===== src/rtl/fetch_pkg.sv =====
// Shared types and constants for the instruction fetch stage.
package fetch_pkg;

    typedef enum logic [1:0] {
        BOOT = 2'd0,
        RUN  = 2'd1,
        HALT = 2'd2
    } fetch_state_t;

    localparam logic [31:0] INSTR_EBREAK = 32'h0010_0073;
    localparam logic [31:0] INSTR_NOP    = 32'h0000_0013;

endpackage


===== src/rtl/fetch_if.sv =====
// Fetch-stage bus: instruction-memory port, redirect request and IF/ID handshake.
interface fetch_if #(
    parameter int ADDR_WIDTH = 32,
    parameter int INST_WIDTH = 32
);
    logic [ADDR_WIDTH-1:0] imem_addr;
    logic [INST_WIDTH-1:0] imem_instr;
    logic                  redirect_valid;
    logic [ADDR_WIDTH-1:0] redirect_pc;
    logic                  out_valid;
    logic                  out_ready;
    logic [INST_WIDTH-1:0] out_instr;
    logic [ADDR_WIDTH-1:0] out_pc;
    logic                  halted;

    modport master (
        output imem_addr, out_valid, out_instr, out_pc, halted,
        input  imem_instr, redirect_valid, redirect_pc, out_ready
    );

    modport slave (
        input  imem_addr, out_valid, out_instr, out_pc, halted,
        output imem_instr, redirect_valid, redirect_pc, out_ready
    );
endinterface


===== src/rtl/fetch_pc_gen.sv =====
// Next-PC selection: redirect target (modulo depth) beats sequential advance, else hold.
module fetch_pc_gen
    import fetch_pkg::*;
#(
    parameter int ADDR_WIDTH = 32,
    parameter int IMEM_DEPTH = 1024
) (
    input  logic [ADDR_WIDTH-1:0] pc,
    input  logic                  redirect_valid,
    input  logic [ADDR_WIDTH-1:0] redirect_pc,
    input  logic                  advance,
    output logic [ADDR_WIDTH-1:0] pc_next
);
    localparam logic [ADDR_WIDTH-1:0] DEPTH = ADDR_WIDTH'(IMEM_DEPTH);
    localparam logic [ADDR_WIDTH-1:0] LAST  = ADDR_WIDTH'(IMEM_DEPTH - 1);

    always_comb begin
        pc_next = pc;
        if (redirect_valid) begin
            pc_next = redirect_pc % DEPTH;
        end else if (advance) begin
            pc_next = (pc == LAST) ? '0 : pc + ADDR_WIDTH'(1);
        end
    end
endmodule


===== src/rtl/fetch_unit.sv =====
// Single-stage instruction fetch with IF/ID register, redirect flush and EBREAK halt.
// Define FETCH_PERF_CNT_EN to add the perf_fetched / perf_bubbles counters.
module fetch_unit
    import fetch_pkg::*;
#(
    parameter int ADDR_WIDTH = 32,
    parameter int INST_WIDTH = 32,
    parameter int IMEM_DEPTH = 1024,
    parameter logic [ADDR_WIDTH-1:0] RESET_PC = '0
) (
    input  logic        clk,
    input  logic        rst,
    fetch_if.master     bus
`ifdef FETCH_PERF_CNT_EN
    ,
    output logic [31:0] perf_fetched,
    output logic [31:0] perf_bubbles
`endif
);
    fetch_state_t          state, state_next;
    logic [ADDR_WIDTH-1:0] pc, pc_next;
    logic                  fetch;
    logic                  is_ebreak;
    logic                  valid_q;
    logic [INST_WIDTH-1:0] instr_q;
    logic [ADDR_WIDTH-1:0] out_pc_q;

    assign is_ebreak = (bus.imem_instr == INST_WIDTH'(INSTR_EBREAK));

    always_ff @(posedge clk or posedge rst) begin
        if (rst) begin
            state <= BOOT;
        end else begin
            state <= state_next;
        end
    end

    always_comb begin
        state_next = state;
        case (state)
            BOOT:    state_next = RUN;
            RUN:     if (fetch && is_ebreak) state_next = HALT;
            HALT:    if (bus.redirect_valid) state_next = RUN;
            default: state_next = RUN;
        endcase
    end

    // A redirect suppresses the fetch, which keeps it ahead of stall and halt.
    always_comb begin
        fetch      = (state == RUN) && !bus.redirect_valid && (!valid_q || bus.out_ready);
        bus.halted = (state == HALT);
    end

    fetch_pc_gen #(
        .ADDR_WIDTH (ADDR_WIDTH),
        .IMEM_DEPTH (IMEM_DEPTH)
    ) u_pc_gen (
        .pc             (pc),
        .redirect_valid (bus.redirect_valid),
        .redirect_pc    (bus.redirect_pc),
        .advance        (fetch),
        .pc_next        (pc_next)
    );

    always_ff @(posedge clk or posedge rst) begin
        if (rst) begin
            pc <= RESET_PC;
        end else begin
            pc <= pc_next;
        end
    end

    always_ff @(posedge clk or posedge rst) begin
        if (rst) begin
            valid_q  <= 1'b0;
            instr_q  <= '0;
            out_pc_q <= '0;
        end else if (fetch) begin
            valid_q  <= 1'b1;
            instr_q  <= bus.imem_instr;
            out_pc_q <= pc;
        end else if (bus.redirect_valid || bus.out_ready) begin
            valid_q  <= 1'b0;
        end
    end

    assign bus.imem_addr = pc;
    assign bus.out_valid = valid_q;
    assign bus.out_instr = instr_q;
    assign bus.out_pc    = out_pc_q;

`ifdef FETCH_PERF_CNT_EN
    // Both counters stick at all-ones rather than wrapping.
    always_ff @(posedge clk or posedge rst) begin
        if (rst) begin
            perf_fetched <= '0;
            perf_bubbles <= '0;
        end else begin
            if (fetch && (perf_fetched != '1)) begin
                perf_fetched <= perf_fetched + 32'd1;
            end
            if ((state == RUN) && !valid_q && (perf_bubbles != '1)) begin
                perf_bubbles <= perf_bubbles + 32'd1;
            end
        end
    end
`endif
endmodule


===== src/flat_wrapper.sv =====
// flat-port wrapper written by rule: the top's interface ports become plain ports
module fetch_unit_flat import fetch_pkg::*;
#(
    parameter int ADDR_WIDTH = 32,
    parameter int INST_WIDTH = 32,
    parameter int IMEM_DEPTH = 1024,
    parameter logic [ADDR_WIDTH-1:0] RESET_PC = '0
)
  (clk, rst, bus_imem_addr, bus_out_valid, bus_out_instr, bus_out_pc, bus_halted, bus_imem_instr, bus_redirect_valid, bus_redirect_pc, bus_out_ready);
  fetch_if #(.ADDR_WIDTH(ADDR_WIDTH), .INST_WIDTH(INST_WIDTH)) bus_i ();
  input  logic clk;
  input  logic rst;
  output wire logic [$bits(bus_i.imem_addr)-1:0] bus_imem_addr;
  output wire logic [$bits(bus_i.out_valid)-1:0] bus_out_valid;
  output wire logic [$bits(bus_i.out_instr)-1:0] bus_out_instr;
  output wire logic [$bits(bus_i.out_pc)-1:0] bus_out_pc;
  output wire logic [$bits(bus_i.halted)-1:0] bus_halted;
  input wire logic [$bits(bus_i.imem_instr)-1:0] bus_imem_instr;
  input wire logic [$bits(bus_i.redirect_valid)-1:0] bus_redirect_valid;
  input wire logic [$bits(bus_i.redirect_pc)-1:0] bus_redirect_pc;
  input wire logic [$bits(bus_i.out_ready)-1:0] bus_out_ready;
  assign bus_imem_addr = bus_i.imem_addr;
  assign bus_out_valid = bus_i.out_valid;
  assign bus_out_instr = bus_i.out_instr;
  assign bus_out_pc = bus_i.out_pc;
  assign bus_halted = bus_i.halted;
  assign bus_i.imem_instr = bus_imem_instr;
  assign bus_i.redirect_valid = bus_redirect_valid;
  assign bus_i.redirect_pc = bus_redirect_pc;
  assign bus_i.out_ready = bus_out_ready;
  fetch_unit #(.ADDR_WIDTH(ADDR_WIDTH), .INST_WIDTH(INST_WIDTH), .IMEM_DEPTH(IMEM_DEPTH), .RESET_PC(RESET_PC)) u_core (.clk(clk), .rst(rst), .bus(bus_i));
endmodule

===== config.mk =====
export PLATFORM = ihp-sg13g2
export DESIGN_NAME = fetch_unit_flat
export DESIGN_NICKNAME = d
export VERILOG_FILES = /design/src/rtl/fetch_pkg.sv /design/src/rtl/fetch_if.sv /design/src/rtl/fetch_pc_gen.sv /design/src/rtl/fetch_unit.sv /design/src/flat_wrapper.sv
export SDC_FILE = /design/constraint.sdc
export NUM_CORES = 1
export LEC_CHECK = 0
export BUFFER_PORTS_ARGS = -buffer_cell sg13g2_buf_2
export CAP_MARGIN = 30
export CORE_MARGIN = 20
export CORE_UTILIZATION = 50
export CTS_CLUSTER_SIZE = 4
export DETAILED_ROUTE_END_ITERATION = 8
export PLACE_DENSITY = 0.8
export SLEW_MARGIN = 20
export SYNTH_ARGS = -nofsm -noshare
export SYNTH_HDL_FRONTEND = slang
export SYNTH_SLANG_ARGS = --single-unit

===== constraint.sdc =====
create_clock -name clk -period 3.4 [get_ports clk]
set_input_delay 0.85 -clock clk [delete_from_list [all_inputs] [get_ports clk]]
set_output_delay 0.85 -clock clk [all_outputs]
set_load 0.02 [all_outputs]

===== ihp-sg13g2_excerpts/config.mk =====
# From ihp-sg13g2/config.mk (excerpt)
# A value set with ?= is a default, which the design's own settings replace.
export DONT_USE_CELLS += \
sg13g2_lgcp_1 \
sg13g2_sighold \
sg13g2_slgcp_1 \
sg13g2_dfrbp_2
export MIN_ROUTING_LAYER    ?= Metal2
export MAX_ROUTING_LAYER    ?= Metal5

===== ihp-sg13g2_excerpts/tech.lef =====
# From ihp-sg13g2/lef/sg13g2_tech.lef (excerpt)
LAYER Metal2
  TYPE ROUTING ;
  DIRECTION VERTICAL ;
  PITCH 0.48 ;
  WIDTH 0.20 ;
END Metal2
LAYER Metal3
  TYPE ROUTING ;
  DIRECTION HORIZONTAL ;
  PITCH 0.42 ;
  WIDTH 0.20 ;
END Metal3
LAYER Metal4
  TYPE ROUTING ;
  DIRECTION VERTICAL ;
  PITCH 0.48 ;
  WIDTH 0.20 ;
END Metal4
LAYER Metal5
  TYPE ROUTING ;
  DIRECTION HORIZONTAL ;
  PITCH 0.42 ;
  WIDTH 0.20 ;
END Metal5
# From ihp-sg13g2/lef/sg13g2_stdcell.lef (excerpt)
SITE CoreSite
  CLASS CORE ;
  SIZE 0.48 BY 3.78 ;
END CoreSite

===== ihp-sg13g2_excerpts/setRC.tcl =====
# From ihp-sg13g2/setRC.tcl (excerpt)
# Resistance in kohm and capacitance in pF, per um of wire. Final timing uses extracted values instead.
set_layer_rc -layer Metal2 -resistance 2.53519E-03 -capacitance 1.69121E-04
set_layer_rc -layer Metal3 -resistance 1.54329E-03 -capacitance 1.82832E-04
set_layer_rc -layer Metal4 -resistance 6.31424E-04 -capacitance 1.66454E-04
set_layer_rc -layer Metal5 -resistance 6.84051E-04 -capacitance 8.57431E-05
set_wire_rc -signal -resistance 2.07259E-03 -capacitance 1.73072E-04
set_wire_rc -clock -resistance 2.48603E-03 -capacitance 1.44812E-04

===== ihp-sg13g2_excerpts/cells.lib =====
/* An excerpt, not the whole library; the values are those that the flow read. It holds, for a
   selection of cell families, the type with the most instances after synthesis (run 1). It also
   covers part of the worst setup path after synthesis (run 1). Some of that path's arcs have their
   delay table, with only the index points near the path's slews and loads. Of an arc's conditions,
   only those that set its delay on the path are kept. The other tables are samples, cut to their
   first index points. Other cells, attributes and tables are omitted. */
/* ihp-sg13g2/lib/sg13g2_stdcell_typ_1p20V_25C.lib */
library (sg13g2_stdcell_typ_1p20V_25C) {
  delay_model : table_lookup;
  capacitive_load_unit (1,pf);
  leakage_power_unit : "1pW";
  time_unit : "1ns";
  voltage_unit : "1V";
  nom_temperature : 25;
  nom_voltage : 1.2;
  operating_conditions (sg13g2_stdcell_typ_1p20V_25C) {
    process : 1;
    temperature : 25;
    voltage : 1.2;
  }
  power_lut_template (POWER_7x7ds1) {
    variable_1 : input_transition_time;
    variable_2 : total_output_net_capacitance;
  }
  lu_table_template (TIMING_DELAY_7x7ds1) {
    variable_1 : input_net_transition;
    variable_2 : total_output_net_capacitance;
  }
  power_lut_template (passive_POWER_7x1ds1) {
    variable_1 : input_transition_time;
  }
  cell (sg13g2_dfrbpq_1) {
    area : 48.9888;
    cell_leakage_power : 510.516;
    pin (Q) {
      direction : "output";
      function : "IQ";
    }
    pin (CLK) {
      direction : "input";
      capacitance : 0.00276968;
      rise_capacitance : 0.00296935;
      fall_capacitance : 0.00253673;
      internal_power () {
        rise_power (passive_POWER_7x1ds1) {
          index_1 ("0.0186, 0.0966");
          values ( \
            "0.0110468, 0.0106605" \
          );
        }
      }
    }
    pin (D) {
      direction : "input";
      capacitance : 0.00141962;
      rise_capacitance : 0.00140953;
      fall_capacitance : 0.00142972;
    }
    pin (RESET_B) {
      direction : "input";
      capacitance : 0.00508666;
      rise_capacitance : 0.00509659;
      fall_capacitance : 0.00507838;
    }
    ff (IQ,IQN) {
      clear : "RESET_B'";
      clocked_on : "CLK";
      next_state : "D";
    }
  }
  cell (sg13g2_mux2_1) {
    area : 18.144;
    cell_leakage_power : 246.339;
    pin (X) {
      direction : "output";
      function : "(!S*A0)+(S*A1)";
      timing () {
        related_pin : "S";
        timing_sense : negative_unate;
        timing_type : combinational;
        when : "(A0 * !A1)";
        cell_fall (TIMING_DELAY_7x7ds1) {
          index_1 ("0.0186, 0.0966, 0.174");
          index_2 ("0.001, 0.0234");
          values ( \
            "0.138607, 0.204684", \
            "0.171992, 0.237997", \
            "0.193266, 0.259153" \
          );
        }
      }
      internal_power () {
        related_pin : "S";
        rise_power (POWER_7x7ds1) {
          index_1 ("0.0186, 0.0966");
          index_2 ("0.001, 0.0234");
          values ( \
            "0.00907677, 0.00945737", \
            "0.00898543, 0.00934673" \
          );
        }
      }
    }
    pin (A0) {
      direction : "input";
      capacitance : 0.00278055;
      rise_capacitance : 0.00282301;
      fall_capacitance : 0.00273808;
    }
    pin (A1) {
      direction : "input";
      capacitance : 0.00288461;
      rise_capacitance : 0.0029269;
      fall_capacitance : 0.00284232;
    }
    pin (S) {
      direction : "input";
      capacitance : 0.00505031;
      rise_capacitance : 0.00509659;
      fall_capacitance : 0.00500403;
    }
  }
  cell (sg13g2_nand3_1) {
    area : 9.072;
    pin (Y) {
      direction : "output";
      function : "!(A*B*C)";
      timing () {
        related_pin : "C";
        timing_sense : negative_unate;
        timing_type : combinational;
        cell_fall (TIMING_DELAY_7x7ds1) {
          index_1 ("0.0966, 0.174, 0.3294");
          index_2 ("0.001, 0.0234");
          values ( \
            "0.0828929, 0.223763", \
            "0.099889, 0.250183", \
            "0.123249, 0.295429" \
          );
        }
      }
    }
    pin (A) {
      direction : "input";
      capacitance : 0.00287977;
      rise_capacitance : 0.00291574;
      fall_capacitance : 0.0028438;
    }
    pin (B) {
      direction : "input";
      capacitance : 0.00300949;
      rise_capacitance : 0.00311491;
      fall_capacitance : 0.00290407;
    }
    pin (C) {
      direction : "input";
      capacitance : 0.00297917;
      rise_capacitance : 0.00310025;
      fall_capacitance : 0.00285809;
    }
  }
  cell (sg13g2_nor2_1) {
    area : 7.2576;
    cell_leakage_power : 82.9235;
    pin (Y) {
      direction : "output";
      function : "!(A+B)";
    }
    pin (A) {
      direction : "input";
      capacitance : 0.00304068;
      rise_capacitance : 0.00301218;
      fall_capacitance : 0.00306918;
    }
    pin (B) {
      direction : "input";
      capacitance : 0.00291906;
      rise_capacitance : 0.00299277;
      fall_capacitance : 0.00284534;
    }
  }
  cell (sg13g2_nor2b_1) {
    area : 9.072;
    pin (Y) {
      direction : "output";
      function : "!(A+!B_N)";
      timing () {
        related_pin : "A";
        timing_sense : negative_unate;
        timing_type : combinational;
        cell_fall (TIMING_DELAY_7x7ds1) {
          index_1 ("0.0186, 0.0966, 0.174");
          index_2 ("0.001, 0.0234, 0.039");
          values ( \
            "0.0218649, 0.0737125, 0.108211", \
            "0.0430792, 0.119788, 0.157283", \
            "0.0544813, 0.15415, 0.198173" \
          );
        }
      }
    }
    pin (A) {
      direction : "input";
      capacitance : 0.00292348;
      rise_capacitance : 0.00299738;
      fall_capacitance : 0.00284958;
    }
    pin (B_N) {
      direction : "input";
      capacitance : 0.00226593;
      rise_capacitance : 0.00229613;
      fall_capacitance : 0.00223574;
    }
  }
  cell (sg13g2_nor4_1) {
    area : 10.8864;
    pin (Y) {
      direction : "output";
      function : "!(A+B+C+D)";
      timing () {
        related_pin : "A";
        timing_sense : negative_unate;
        timing_type : combinational;
        cell_rise (TIMING_DELAY_7x7ds1) {
          index_1 ("0.0966, 0.174");
          index_2 ("0.001, 0.0234");
          values ( \
            "0.141161, 0.408673", \
            "0.158012, 0.427982" \
          );
        }
      }
    }
    pin (A) {
      direction : "input";
      capacitance : 0.00298675;
      rise_capacitance : 0.0029524;
      fall_capacitance : 0.00302109;
    }
    pin (B) {
      direction : "input";
      capacitance : 0.003003;
      rise_capacitance : 0.00299387;
      fall_capacitance : 0.00301212;
    }
    pin (C) {
      direction : "input";
      capacitance : 0.00297233;
      rise_capacitance : 0.00298617;
      fall_capacitance : 0.00295848;
    }
    pin (D) {
      direction : "input";
      capacitance : 0.00283259;
      rise_capacitance : 0.00292446;
      fall_capacitance : 0.00274073;
    }
  }
  cell (sg13g2_nor4_2) {
    area : 21.7728;
    pin (Y) {
      direction : "output";
      function : "!(A+B+C+D)";
      timing () {
        related_pin : "A";
        timing_sense : negative_unate;
        timing_type : combinational;
        cell_rise (TIMING_DELAY_7x7ds1) {
          index_1 ("0.0186, 0.0966");
          index_2 ("0.001, 0.0468, 0.078");
          values ( \
            "0.111204, 0.386114, 0.570494", \
            "0.13666, 0.41212, 0.597162" \
          );
        }
      }
    }
    pin (A) {
      direction : "input";
      capacitance : 0.00575888;
      rise_capacitance : 0.00569235;
      fall_capacitance : 0.0058254;
    }
    pin (B) {
      direction : "input";
      capacitance : 0.00571716;
      rise_capacitance : 0.00569981;
      fall_capacitance : 0.0057345;
    }
    pin (C) {
      direction : "input";
      capacitance : 0.00567206;
      rise_capacitance : 0.00570015;
      fall_capacitance : 0.00564397;
    }
    pin (D) {
      direction : "input";
      capacitance : 0.00553397;
      rise_capacitance : 0.00571868;
      fall_capacitance : 0.00534926;
    }
  }
}

# Word level (Yosys, flattened, before mapping)
# Index checks and enable logic that the tools add are counted.
[totals]
out_inout_bits = 98
register_bits = 99
elab_cells = 30
input_bits = 68
[classes]
eq_ne = 6
n_reduce_logical = 10
mux = 8
n_addsub = 1
[ops]
columns = ["operator", "count"]
rows = [
  ["32-bit two-way mux", 3],
  ["32-bit by 1-bit adder with 32-bit output, second input constant", 1],
  ["32-bit by 10-bit equality test with 1-bit output, second input constant", 1],
  ["32-bit by 21-bit equality test with 1-bit output, second input constant", 1],
  ["2-bit two-way mux", 2],
  ["2-bit by 1-bit != test with 1-bit output, second input constant", 2],
  ["2-bit one-hot mux with 2 select lines", 1],
  ["2-bit nonzero test", 2],
  ["1-bit logical AND", 3],
  ["2-bit by 1-bit equality test with 1-bit output, second input constant", 1],
  ["2-bit equality test, second input constant", 1],
  ["1-bit zero test", 2],
  ["1-bit logical OR", 2],
  ["1-bit two-way mux", 2],
  ["2-bit AND reduction", 1],
]

# Logic depth before layout (Yosys ltp)
# Gate-level depths: netlist (run 1).
[logic_depth]
depth_word = 6
ltp_mapped = 6
mapped_depth_nobuf = 5

# By module
# From an unflattened synthesis (run 1), not the netlist that was laid out.
[hier_totals]
cells_unflattened = 368
hier_area_um2 = 8166.6
[by_module_without_submodules]
columns = ["module", "seq_area_each_um2", "cells_per_inst", "instances", "area_per_inst_um2"]
rows = [
  ["fetch_unit", 4849.9, 194, 1, 6377.6],
  ["fetch_pc_gen", 0.0, 174, 1, 1789.0],
]

# Worst setup path before layout (run 1)
# Ideal clock, no wire load.
[synth_path]
path_type = "input -> register"
startpoint = "input bus_out_ready"
endpoint = "register u_core.pc[31], in the netlist u_core.bus.imem_addr[31]"
path_stages = 5
setup_ps = 122
required_time_ps = 3278
setup_slack_ps = 1618
arrival_time_ps = 1661
n_path_buf = 0
path_cell_list = "nor2b_1 -> nor4_2 -> nand3_1 -> nor4_1 -> mux2_1"
[synth_via]
elab_chain_cells = 3
[synth_lines]
columns = ["element", "line", "text"]
rows = [
  ["start: declaration", "flat_wrapper.sv:21", "input wire logic [$bits(bus_i.out_ready)-1:0] bus_out_ready;"],
  ["1-bit logical OR", "fetch_unit.sv:50", "fetch = (state == RUN) && !bus.redirect_valid && (!valid_q || bus.out_ready);"],
  ["1-bit logical AND", "fetch_unit.sv:50", ""],
  ["2-bit nonzero test (no line)", "-", ""],
  ["end signal: assignment", "fetch_unit.sv:69", "pc <= pc_next;"],
  ["end: declaration", "fetch_unit.sv:21", "logic [ADDR_WIDTH-1:0] pc, pc_next;"],
]
# No other way between the ends.
# A chain may end at the register's enable or synchronous reset.

# Worst setup path after layout (run 1)
[layout_path]
startpoint = "input bus_out_ready"
endpoint = "register u_core.out_pc_q[21], in the netlist u_core.bus.out_pc[21]"
[layout_via]
elab_chain_cells = 2
[layout_lines]
columns = ["element", "line", "text"]
rows = [
  ["1-bit logical OR", "fetch_unit.sv:50", ""],
  ["1-bit logical AND", "fetch_unit.sv:50", ""],
  ["end signal: assignment", "fetch_unit.sv:81", "out_pc_q <= pc;"],
  ["end: declaration", "fetch_unit.sv:26", "logic [ADDR_WIDTH-1:0] out_pc_q;"],
]
# No other way between the ends.

# Use of the excerpt's cells after synthesis (run 1)
[synth_cells_by_type]
columns = ["cell_type", "count", "total_area_um2"]
rows = [
  ["dfrbpq_1", 99, 4849.9],
  ["mux2_1", 68, 1233.8],
  ["nor2_1", 23, 166.9],
  ["nor4_1", 14, 152.4],
  ["nand3_1", 14, 127.0],
  ["nor2b_1", 8, 72.6],
  ["nor4_2", 1, 21.8],
  ["types not in the excerpt (19)", 123, 1248.3],
  ["total", 350, 7872.7],
]

# Cell delays on the worst setup path before layout (run 1)
# Ideal clock, no wire load.
[synth_launch]
path_type = "input -> register"
input_arrival_ns = 0.8500
[synth_path_arcs]
columns = ["cell_type", "arc", "edge_in_out", "input_slew_ns", "load_cap_pF", "arc_delay_ns", "out_arrival_ns"]
rows = [
  ["nor2b_1", "A to Y", "rise to fall", 0.0000, 0.0208, 0.0574, 0.9074],
  ["nor4_2", "A to Y", "fall to rise", 0.0770, 0.0089, 0.1777, 1.0851],
  ["nand3_1", "C to Y", "rise to fall", 0.1451, 0.0148, 0.1843, 1.2694],
  ["nor4_1", "A to Y", "fall to rise", 0.1501, 0.0051, 0.2020, 1.4715],
  ["mux2_1", "S to X", "rise to fall", 0.1540, 0.0014, 0.1890, 1.6605],
]
[synth_capture]
arrival_time_ns = 1.6605
required_time_ns = 3.2782
setup_slack_ns = 1.6177

==> flow_metrics.py, run 1 <==
metrics = {
    "timing": {
        "timing_max_transition_violations_final": 0,
        "tns_ns": 0,
        "timing.final.setup_violations": 0,
        "slew-limit-headroom_pct": 78.7,
        "rsz_0062_raised_after_global_routing": "no",
        "final.period_utilization_pct": 59.2,
        "worst-slew-pin-transition_ns": 0.533,
        "achievable-frequency_ghz": 0.496,
        "hold_viol_final": 0,
        "timing.final.ws_setup_ns": 1.39,
        "finClkSkew_ns": 0.00456,
        "fin_crit_ns": 2.01,
        "drv_fanout": 1,
    },
    "grt": {
        "grt_usage_pct": 8.17,
        "grt_overflow_total": 0,
        "first_global_vias": 3471,
        "grt_max_degree": 17,
        "grt_first_pass_wirelength_um": 24900,
        "number_of_antenna_violations_at_the_first_check_in_global_routing": 0,
    },
    "cts": {
        "clock_tree.buffer_depth": 2,
        "cts_made_buffers": 17,
        "worst_skew_pair_latency_ns": 0.33,
        "cts_tree": "built",
        "clock_tree.root_cell": "sg13g2_buf_4",
        "htree_levels": 4,
        "cts_sinks": 99,
        "clkSlewWorstSetupHoldPaths_ns": 0.04,
        "cts_post_setup_buffers_inserted": 0,
        "cts_hold_repair.buffers": 0,
        "post_cts.resized_instances": 0,
    },
    "placement": {
        "placement.io_buffers": 143,
        "post_place_setup_slack_ns": 1.02,
        "finalWeightedCongestion": 0.525,
        "post_dp_cell_area_mm2": 0.00932,
        "dp_hpwl_um": 13400,
    },
    "setup_path": {
        "worst_path_buffer_plus_inverter_count": 3,
        "critical-path-top-cell-by-count": "sg13g2_buf_1",
        "timing.critical_path.cells": "buf_2 -> nor2b_1 -> nor3_1 -> buf_1 -> buf_1 -> mux2_1",
        "biggest_fanout_along_the_worst_timing_path": 8,
        "critPathKind": "in -> reg",
        "timing.critical_path.slowest_stage_cell": "sg13g2_nor3_1",
        "startpoint_type": "primary input",
        "critical-path-top-delay-family": "buffers and inverters",
        "endpoint_kind": "flop",
        "timing.critical_path.slowest_cell_delay_ns": 0.46,
        "arrival_ns": 2.23,
        "critical_path_required_ns": 3.61,
    },
    "die": {
        "die-width_um": 165,
        "row_count": 32,
        "fp.dieH_um": 165,
        "initial_utilization_pct": 52.0,
        "fp.dieArea_mm2": 0.0274,
        "design.core.area_mm2": 0.0152,
        "tapcell.inserted": 0,
        "io_pins": 166,
    },
    "routing": {
        "drt-initial-drc-count": 114,
        "ant_nets": 0,
        "route.metal3.wl_um": 7810,
        "route.detailed.drc": 0,
        "number_of_iterations_in_the_first_detailed_routing_pass": 4,
        "wl_metal2_um": 8740,
        "totalWireLength_um": 16700,
        "routed_length_on_metal4_um": 108,
        "routed_wire_length_per_instance_um": 30.6,
        "avgViaCountPerCell": 5.97,
        "vias": 3248,
    },
    "logic_synthesis": {
        "yosysWarnings": 1,
        "synthesis.nets": 418,
        "synth_flop_cell": "sg13g2_dfrbpq_1",
        "synth_simple_gate_area_share_pct": 14.4,
        "synth_area_mm2": 0.00787,
        "synth_comb_area_leader": "multiplexers",
        "ys_top_cells_by_count": "sg13g2_dfrbpq_1, sg13g2_mux2_1, sg13g2_nor2_1, sg13g2_nand2_1, sg13g2_xor2_1",
        "yosys.cell_count.top_type": "sg13g2_dfrbpq_1",
        "synth.ff_latch_count": 99,
        "seq_area_frac_synth_pct": 61.6,
        "cell_taking_the_most_area_after_synthesis": "sg13g2_dfrbpq_1",
        "synth_xor_xnor_area_share_pct": 4.24,
        "cell_count_after_synthesis": 350,
        "yosys-mux-area-fraction_pct": 15.7,
        "postSynthAreaPerCell_um2": 22.5,
        "synth_compound_gate_area_share_pct": 2.42,
        "synth.distinct_cells": 26,
        "post_synth_main_area_contributors": "sg13g2_dfrbpq_1, sg13g2_mux2_1, sg13g2_xor2_1",
        "yosys.area.top_type_share_pct": 61.6,
    },
    "pwr": {
        "peakVddDrop_mv": 2.52,
        "intPower_uw": 2150,
        "power.share.switching_pct": 17.8,
        "power_density_mw_per_mm2": 267,
        "p_sw_uw": 466,
        "comb_power_share_pct": 10.0,
        "seq_power_share_pct": 64.9,
        "p_leak_uw": 0.404,
        "pwr-share-clk_pct": 25.1,
    },
    "worst_hold_path": {
        "timing.hold.worst.class": "reg -> reg",
    },
    "run_status": {
        "violations": "fanout limit",
        "status": "finished, violations left",
    },
    "run": {
        "drv_cap": 0,
    },
    "finish": {
        "post_route_cells_drive_above_1_share_pct": 30.1,
        "fillerInstances": 717,
        "antenna_cells": 0,
        "area_growth_pct": 24.2,
        "post-route-cell-area_mm2": 0.00978,
        "final_nets": 601,
    },
}
cells by family after synthesis:
kind of cell,after synthesis
AND/OR/NAND/NOR,120
flip-flops,99
multiplexers,68
XOR/XNOR,23
AO/OA/AOI/OAI,21
buffers and inverters,19
cells in the final DEF, fill, tap and decap left out, types with 4 or more instances in the layout:
| cell type | instances |
|---|---|
| sg13g2_nand2_1 | 20 |
| sg13g2_a21oi_1 | 6 |
| sg13g2_nand4_1 | 15 |
| sg13g2_xor2_1 | 19 |
| sg13g2_dfrbpq_1 | 99 |
| sg13g2_o21ai_1 | 15 |
| sg13g2_buf_8 | 16 |
| sg13g2_nand3_1 | 14 |
| sg13g2_and2_1 | 7 |
| sg13g2_xnor2_1 | 4 |
| sg13g2_buf_1 | 36 |
| sg13g2_inv_1 | 17 |
| sg13g2_buf_2 | 143 |
| sg13g2_nor2b_1 | 8 |
| sg13g2_nor2_1 | 23 |
| sg13g2_nor4_1 | 14 |
| sg13g2_mux2_1 | 68 |
| sg13g2_or3_1 | 5 |
flip-flops by register name, summed over array words and instances (netlist names):
register and count:
u_core.bus.imem_addr 32, u_core.bus.out_instr 32, u_core.bus.out_pc 32, u_core.bus.out_valid 1, u_core.state 2
path summary, 6_finish.rpt:
| check | start | end | slack, ns | cells past startpoint |
|---|---|---|---|---|
| worst min-delay path | u_core.bus.out_instr[2]$_DFFE_PP0P_ | u_core.bus.out_instr[2]$_DFFE_PP0P_ | 0.32 | 1 |
| min in group asynchronous | rst | u_core.bus.imem_addr[21]$_DFFE_PP0P_ | 0.93 | 2 |
| worst max-delay path | bus_out_ready | u_core.bus.out_pc[21]$_DFFE_PP0P_ | 1.39 | 6 |
| worst min register to register | u_core.bus.out_instr[2]$_DFFE_PP0P_ | u_core.bus.out_instr[2]$_DFFE_PP0P_ | 0.32 | 1 |
| worst max register to register | u_core.state[1]$_DFFE_PP0P_ | u_core.bus.out_pc[21]$_DFFE_PP0P_ | 1.67 | 5 |
| max in group asynchronous | rst | u_core.bus.imem_addr[1]$_DFFE_PP0P_ | 1.79 | 5 |
layer usage:
layer	GRT usage, %	share of wire (%)	up-vias
Metal1	-	-	1711
Metal2	20.0	52	1503
Metal3	13.4	47	32
Metal4	0	0.65	2
Metal5	0	0.036	-
stage by stage:
stage,instances,util (%),hold WS (ns),power (uW)
floorplan,350,-,0.326,1860
global placement,514,61.5,0.307,1970
detailed placement,514,61.5,0.309,1980
CTS,544,64.5,0.320,2630
global route,544,64.5,0.324,2690
finish,544,64.5,0.316,2620
layout make-up:
cell class	instances	area, um2	share of cell area [%]
Timing Repair Buffer	179	1560	15.9
Clock buffer	17	392	4.01
Inverter	4	21.8	0.223
Sequential cell	99	4850	49.6
Multi-Input combinational cell	232	2890	29.5
Clock inverter	13	70.8	0.723
power by group through the flow:
stage          logic [uW]  registers [uW]  clock network, uW
6_report              261            1700                657
3_3_place_gp          257            1710                  0
4_1_cts               264            1700                672
5_1_grt               279            1700                711
2_1_floorplan        96.1            1760                  0
3_5_place_dp          263            1710                  0
worst register-to-register path, stage delays in order, from the launching register on:
cell             delay [ns]
sg13g2_dfrbpq_1        0.18
sg13g2_nand2b_1        0.18
sg13g2_nor3_1          0.47
sg13g2_buf_1           0.29
sg13g2_buf_1           0.27
sg13g2_mux2_1          0.22
Power figures use the tool's default switching activity.
==> inputs of run 2 (changes only) <==
- clock period: 3.4 -> 2.1 ns (I/O delays scaled with it)
==> flow_metrics.py, run 2 (same netlist as run 1, synthesis figures left out) <==
metrics = {
    "pwr": {
        "intPower_uw": 3480,
        "seq_power_share_pct": 64.8,
        "pwr-share-clk_pct": 25.1,
        "p_leak_uw": 0.400,
        "power.share.switching_pct": 17.8,
        "comb_power_share_pct": 10.0,
        "p_sw_uw": 752,
        "total_power_uw": 4230,
        "power_density_mw_per_mm2": 431,
        "peakVddDrop_mv": 8.31,
    },
    "timing": {
        "hold_viol_final": 0,
        "worst-slew-pin-transition_ns": 0.376,
        "finClkSkew_ns": 0.00402,
        "timing.final.setup_violations": 0,
        "drv_fanout": 1,
        "slew-limit-headroom_pct": 85.0,
        "final.period_utilization_pct": 72.4,
        "rsz_0062_raised_after_global_routing": "no",
        "timing_max_transition_violations_final": 0,
        "fin_crit_ns": 1.52,
        "achievable-frequency_ghz": 0.658,
        "tns_ns": 0,
    },
    "worst_hold_path": {
        "hold_path_end": "u_core.bus.out_pc[31]$_DFFE_PP0P_",
        "hold_depth": 1,
        "timing.hold.worst.class": "reg -> reg",
        "hp-start": "u_core.bus.out_pc[31]$_DFFE_PP0P_",
    },
    "cts": {
        "cts_post_setup_buffers_inserted": 0,
        "cts_sinks": 99,
        "cts_made_buffers": 17,
        "clock_tree.root_cell": "sg13g2_buf_4",
        "post_cts.resized_instances": 0,
        "cts_tree": "built",
        "clock_tree.buffer_depth": 2,
        "cts_hold_repair.buffers": 0,
        "htree_levels": 4,
        "worst_skew_pair_latency_ns": 0.34,
        "clkSlewWorstSetupHoldPaths_ns": 0.04,
    },
    "grt": {
        "grt_overflow_total": 0,
        "grt_usage_pct": 8.16,
        "grt.metal2_usage_pct": 20.1,
        "gr_busiest_metal": "Metal2",
        "number_of_antenna_violations_at_the_first_check_in_global_routing": 0,
        "groute.layer.metal3.usage_pct": 13.3,
        "first_global_vias": 3510,
        "grt_max_degree": 17,
        "gr-usage-metal4_pct": 0,
        "grt_first_pass_wirelength_um": 24700,
    },
    "routing": {
        "ant_nets": 0,
        "routed_wire_length_per_instance_um": 30.0,
        "avgViaCountPerCell": 5.87,
        "number_of_iterations_in_the_first_detailed_routing_pass": 4,
        "drt-initial-drc-count": 115,
        "route.detailed.drc": 0,
        "vias": 3220,
        "totalWireLength_um": 16500,
    },
    "setup_path": {
        "timing.critical_path.slowest_cell_delay_ns": 0.26,
        "arrival_ns": 1.73,
        "critical_path_required_ns": 2.31,
        "setup_slack_of_the_worst_register_to_register_path_ns": 0.58,
        "ff2ff_path_depth": 6,
        "setup.worst_path.start": "u_core.bus.imem_addr[10]$_DFFE_PP0P_",
        "biggest_fanout_along_the_worst_timing_path": 7,
        "timing.critical_path.cells": "nand4_1 -> nor3_2 -> nand3_1 -> buf_1 -> or3_1 -> a21oi_1",
        "r2r_end": "u_core.bus.imem_addr[20]$_DFFE_PP0P_",
        "startpoint_type": "flop",
        "worst_reg2reg_path_startpoint": "u_core.bus.imem_addr[10]$_DFFE_PP0P_",
        "critPathKind": "reg -> reg",
        "timing.critical_path.slowest_stage_cell": "sg13g2_dfrbpq_1",
        "endpoint_kind": "flop",
    },
    "die": {
        "row_count": 32,
        "design.core.area_mm2": 0.0152,
        "io_pins": 166,
        "die-width_um": 165,
        "initial_utilization_pct": 52.0,
        "fp.dieH_um": 165,
        "fp.dieArea_mm2": 0.0274,
        "tapcell.inserted": 0,
    },
    "finish": {
        "post-route-cell-area_mm2": 0.00982,
        "antenna_cells": 0,
        "final_nets": 606,
        "area_growth_pct": 24.8,
        "layout.cells.most_common_list": "sg13g2_buf_2, sg13g2_dfrbpq_1, sg13g2_mux2_1",
        "post_route_cells_drive_above_1_share_pct": 30.6,
        "mostFrequentLayoutCell": "sg13g2_buf_2",
    },
    "placement": {
        "placement.io_buffers": 143,
        "finalWeightedCongestion": 0.532,
        "post_dp_cell_area_mm2": 0.00936,
        "dp_hpwl_um": 13200,
    },
    "run_status": {
        "violations": "fanout limit",
        "status": "finished, violations left",
    },
    "run": {
        "drv_cap": 0,
    },
}
[run 2: cell count changes in the layout (fill, tap and decap cells not counted), sizes merged]
cell  previous run  this run
buf            196       201
[run 2: cell type report]
type | instances | area [um2]
Clock inverter | 13 | 70.8
Timing Repair Buffer | 184 | 1600
Sequential cell | 99 | 4850
Inverter | 4 | 23.6
Clock buffer | 17 | 392
Multi-Input combinational cell | 232 | 2890
Fill cell | 725 | 5330
[run 2: power groups by stage]
stage	clock network [uW]	registers [uW]	logic (uW)
after floorplan	0	2840	156
final	1060	2750	425
after detailed placement	0	2770	429
after CTS	1090	2750	432
after global placement	0	2770	423
after global routing	1160	2760	457
[run 2: per-stage QoR]
stage | cells | util, % | worst slack (ns) | hold WS (ns)
floorplan | 350 | - | 0.502 | 0.326
finish | 549 | 64.8 | 0.579 | 0.317
global placement | 519 | 61.8 | 0.336 | 0.307
global route | 549 | 64.8 | 0.462 | 0.327
CTS | 549 | 64.8 | 0.569 | 0.320
detailed placement | 519 | 61.8 | 0.309 | 0.309
[run 2: critical path, delay by kind of cell, from the launching register on]
kind                   cells  cell delay (ns)
and+or+nand+nor            4             0.89
AOI/OAI and AO/OA          1             0.08
DFF                        1             0.26
buffers and inverters      1             0.17
[run 2: worst max-delay path by stage]
stage,to
5_1_grt,u_core.bus.imem_addr[20]$_DFFE_PP0P_
6_report,u_core.bus.imem_addr[20]$_DFFE_PP0P_
4_1_cts,u_core.bus.imem_addr[20]$_DFFE_PP0P_
2_1_floorplan,u_core.bus.imem_addr[0]$_DFFE_PP0P_
3_3_place_gp,u_core.bus.out_instr[27]$_DFFE_PP0P_
3_5_place_dp,u_core.bus.out_instr[29]$_DFFE_PP0P_
[run 2: routing by layer]
| layer | wire length (um) | up-vias | part of all wire [%] |
|---|---|---|---|
| Metal1 | - | 1714 | - |
| Metal5 | 0 | - | 0 |
| Metal2 | 8770 | 1481 | 53 |
| Metal3 | 7630 | 25 | 46 |
| Metal4 | 105 | 0 | 0.64 |
==> inputs of run 3 (changes only) <==
- ABC_AREA: default -> 1
- clock period: 2.1 -> 1.4 ns (I/O delays scaled with it)
==> flow_metrics.py, run 3 <==
metrics = {
    "routing": {
        "totalWireLength_um": 18800,
        "routed_wire_length_per_instance_um": 26.1,
        "route.detailed.drc": 0,
        "routed_length_on_metal4_um": 696,
        "drt-initial-drc-count": 260,
        "avgViaCountPerCell": 5.78,
        "number_of_iterations_in_the_first_detailed_routing_pass": 4,
        "route.metal3.wl_um": 7640,
        "vias": 4159,
        "wl_metal2_um": 10500,
        "ant_nets": 0,
    },
    "finish": {
        "mostFrequentLayoutCell": "sg13g2_buf_2",
        "fillerInstances": 705,
        "final_nets": 777,
        "layout.cells.most_common_list": "sg13g2_buf_2, sg13g2_dfrbpq_1, sg13g2_inv_1",
        "antenna_cells": 0,
        "final_core_utilization_pct": 69.0,
        "area_growth_pct": 32.0,
        "post_route_cells_drive_above_1_share_pct": 30.7,
    },
    "cts": {
        "clock_tree.buffer_depth": 2,
        "htree_levels": 4,
        "clock_tree.root_cell": "sg13g2_buf_4",
        "worst_skew_pair_latency_ns": 0.34,
        "clkSlewWorstSetupHoldPaths_ns": 0.04,
        "cts_hold_repair.buffers": 0,
        "cts_tree": "built",
        "cts_sinks": 99,
        "cts_made_buffers": 17,
    },
    "die": {
        "design.core.area_mm2": 0.0152,
        "fp.dieH_um": 166,
        "fp.dieArea_mm2": 0.0276,
        "initial_utilization_pct": 52.3,
        "row_count": 32,
        "tapcell.inserted": 0,
        "io_pins": 166,
        "die-width_um": 166,
    },
    "timing": {
        "fin_crit_ns": 1.87,
        "timing_max_transition_violations_final": 0,
        "hold_viol_final": 0,
        "final.period_utilization_pct": 133,
        "worst-slew-pin-transition_ns": 0.224,
        "rsz_0062_raised_after_global_routing": "yes",
        "timing.final.ws_setup_ns": -0.467,
        "achievable-frequency_ghz": 0.536,
        "timing.final.setup_violations": 17,
        "slew-limit-headroom_pct": 91.1,
        "drv_fanout": 1,
        "finClkSkew_ns": 0.00253,
    },
    "setup_path": {
        "critPathKind": "reg -> reg",
        "critical_path_required_ns": 1.60,
        "endpoint_kind": "flop",
        "timing.critical_path.cells": "nand2_2 -> nor2_2 -> nand4_1 -> nor3_2 -> nand4_1 -> inv_1 -> nand4_1 -> nor2_1 -> inv_2 -> nor2_2 -> inv_2 -> nor2_2 -> nand2_2 -> nor2_2 -> buf_1 -> buf_1 -> o21ai_1 -> o21ai_1",
        "worst_reg2reg_path_startpoint": "u_core.bus.imem_addr[1]$_DFFE_PP0P_",
        "r2r_end": "u_core.bus.imem_addr[20]$_DFFE_PP0P_",
        "critical-path-top-cell-by-count": "sg13g2_nor2_2",
        "startpoint_type": "flop",
        "timing.critical_path.slowest_cell_delay_ns": 0.20,
        "timing.critical_path.slowest_stage_cell": "sg13g2_dfrbpq_2",
        "biggest_fanout_along_the_worst_timing_path": 2,
        "ff2ff_path_depth": 18,
        "setup_slack_of_the_worst_register_to_register_path_ns": -0.47,
        "arrival_ns": 2.07,
    },
    "grt": {
        "groute.layer.metal3.usage_pct": 13.0,
        "grt_first_pass_wirelength_um": 28300,
        "grt.metal2_usage_pct": 24.1,
        "grt_overflow_total": 0,
        "number_of_antenna_violations_at_the_first_check_in_global_routing": 0,
        "first_global_vias": 4145,
        "grt_usage_pct": 8.99,
        "gr-usage-metal4_pct": 0.146,
        "grt_max_degree": 17,
        "gr_busiest_metal": "Metal2",
    },
    "logic_synthesis": {
        "post_synth_main_area_contributors": "sg13g2_dfrbpq_1, sg13g2_a21oi_1, sg13g2_nor2_1",
        "seq_area_frac_synth_pct": 61.0,
        "synth_flop_cell": "sg13g2_dfrbpq_1",
        "yosysWarnings": 1,
        "ys_top_cells_by_count": "sg13g2_dfrbpq_1, sg13g2_inv_1, sg13g2_nor2_1, sg13g2_a21oi_1, sg13g2_nand2_1",
        "synthesis.nets": 531,
        "cell_taking_the_most_area_after_synthesis": "sg13g2_dfrbpq_1",
        "cell_count_after_synthesis": 463,
        "yosys.area.top_type_share_pct": 61.0,
        "synth.ff_latch_count": 99,
        "yosys.cell_count.top_type": "sg13g2_dfrbpq_1",
        "synth_area_mm2": 0.00795,
        "synth.distinct_cells": 22,
        "postSynthAreaPerCell_um2": 17.2,
    },
    "run_status": {
        "status": "finished, violations left",
        "violations": "fanout limit, setup timing",
    },
    "placement": {
        "dp_hpwl_um": 14900,
        "finalWeightedCongestion": 0.538,
        "placement.io_buffers": 143,
    },
    "pwr": {
        "total_power_uw": 6530,
        "peakVddDrop_mv": 9.62,
        "power_density_mw_per_mm2": 622,
        "p_leak_uw": 0.368,
    },
    "worst_hold_path": {
        "timing.hold.worst.class": "in -> reg",
        "hold_depth": 3,
        "hp-start": "bus_imem_instr[3]",
        "hold_path_end": "u_core.bus.out_instr[3]$_DFFE_PP0P_",
    },
    "run": {
        "drv_cap": 0,
    },
}
==> run 3: changes by cell type after synthesis, sizes merged, moves of 6 or more <==
| cell | delta |
|---|---|
| a21oi | +53 |
| and2 | -7 |
| inv | +67 |
| mux2 | -49 |
| nand2 | +16 |
| nor2 | +47 |
| nor2b | -6 |
| nor4 | -9 |
| o21ai | +13 |
| xor2 | -19 |
==> run 3: worst max-delay path: cells and delay by family (launching register included) <==
kind	cells	cell delay, ns
simple gates	11	1.10
buf+inv	5	0.35
flops	1	0.20
compound gates	2	0.10
==> run 3: cell families after synthesis <==
logic type	share of synthesized area (%)
AO/OA/AOI/OAI	10.9
flip-flops	61.0
AND/OR/NAND/NOR	17.4
buffers and inverters	6.43
multiplexers	4.33
==> run 3: layer usage <==
| metal | up-vias | part of all wire [%] |
|---|---|---|
| Metal1 | 2121 | - |
| Metal2 | 1894 | 56 |
| Metal3 | 142 | 41 |
| Metal4 | 2 | 3.7 |
| Metal5 | - | 0.096 |
==> run 3: through the flow <==
stage	cell area (um2)	worst slack (ns)	instances	TNS, ns	hold slack, ns
after floorplan	7980	-0.478	463	-4.73	0.314
after global placement	9880	-0.343	677	-4.08	0.280
after detailed placement	9880	-0.416	677	-5.23	0.283
after CTS	10400	-0.426	712	-5.45	0.182
after global routing	10500	-0.646	720	-9.16	0.172
final	10500	-0.467	720	-6.43	0.196
==> run 3: worst max path at each step <==
stage,to,slack [ns],start
after global placement,u_core.bus.imem_addr[25]$_DFFE_PP0P_,-0.34,u_core.bus.imem_addr[1]$_DFFE_PP0P_
after global routing,u_core.bus.imem_addr[31]$_DFFE_PP0P_,-0.65,u_core.bus.imem_addr[1]$_DFFE_PP0P_
after detailed placement,u_core.bus.imem_addr[31]$_DFFE_PP0P_,-0.42,u_core.bus.imem_addr[1]$_DFFE_PP0P_
after CTS,u_core.bus.imem_addr[31]$_DFFE_PP0P_,-0.43,u_core.bus.imem_addr[1]$_DFFE_PP0P_
final,u_core.bus.imem_addr[20]$_DFFE_PP0P_,-0.47,u_core.bus.imem_addr[1]$_DFFE_PP0P_
after floorplan,u_core.bus.imem_addr[31]$_DFFE_PP0P_,-0.48,u_core.bus.imem_addr[0]$_DFFE_PP0P_
==> run 3: power by group <==
part / internal [uW] / switching [uW]
Combinational: 320 / 464
Clock: 890 / 706
Sequential: 4070 / 81.2
==> run 3: cell type report <==
type	count	area [um2]	area share, %
flip-flops and latches	99	4860	46.3
inverters	71	401	3.82
clock inverters	13	70.8	0.674
repair buffers	244	2120	20.2
clock buffers	17	392	3.73
multi-input cells	276	2650	25.3
==> run 3: repair_timing <==
item,4_1_cts,5_1_grt
resized for setup,13,11
pin swaps,5,5
setup endpoints to repair,17,21
setup buffers,6,9
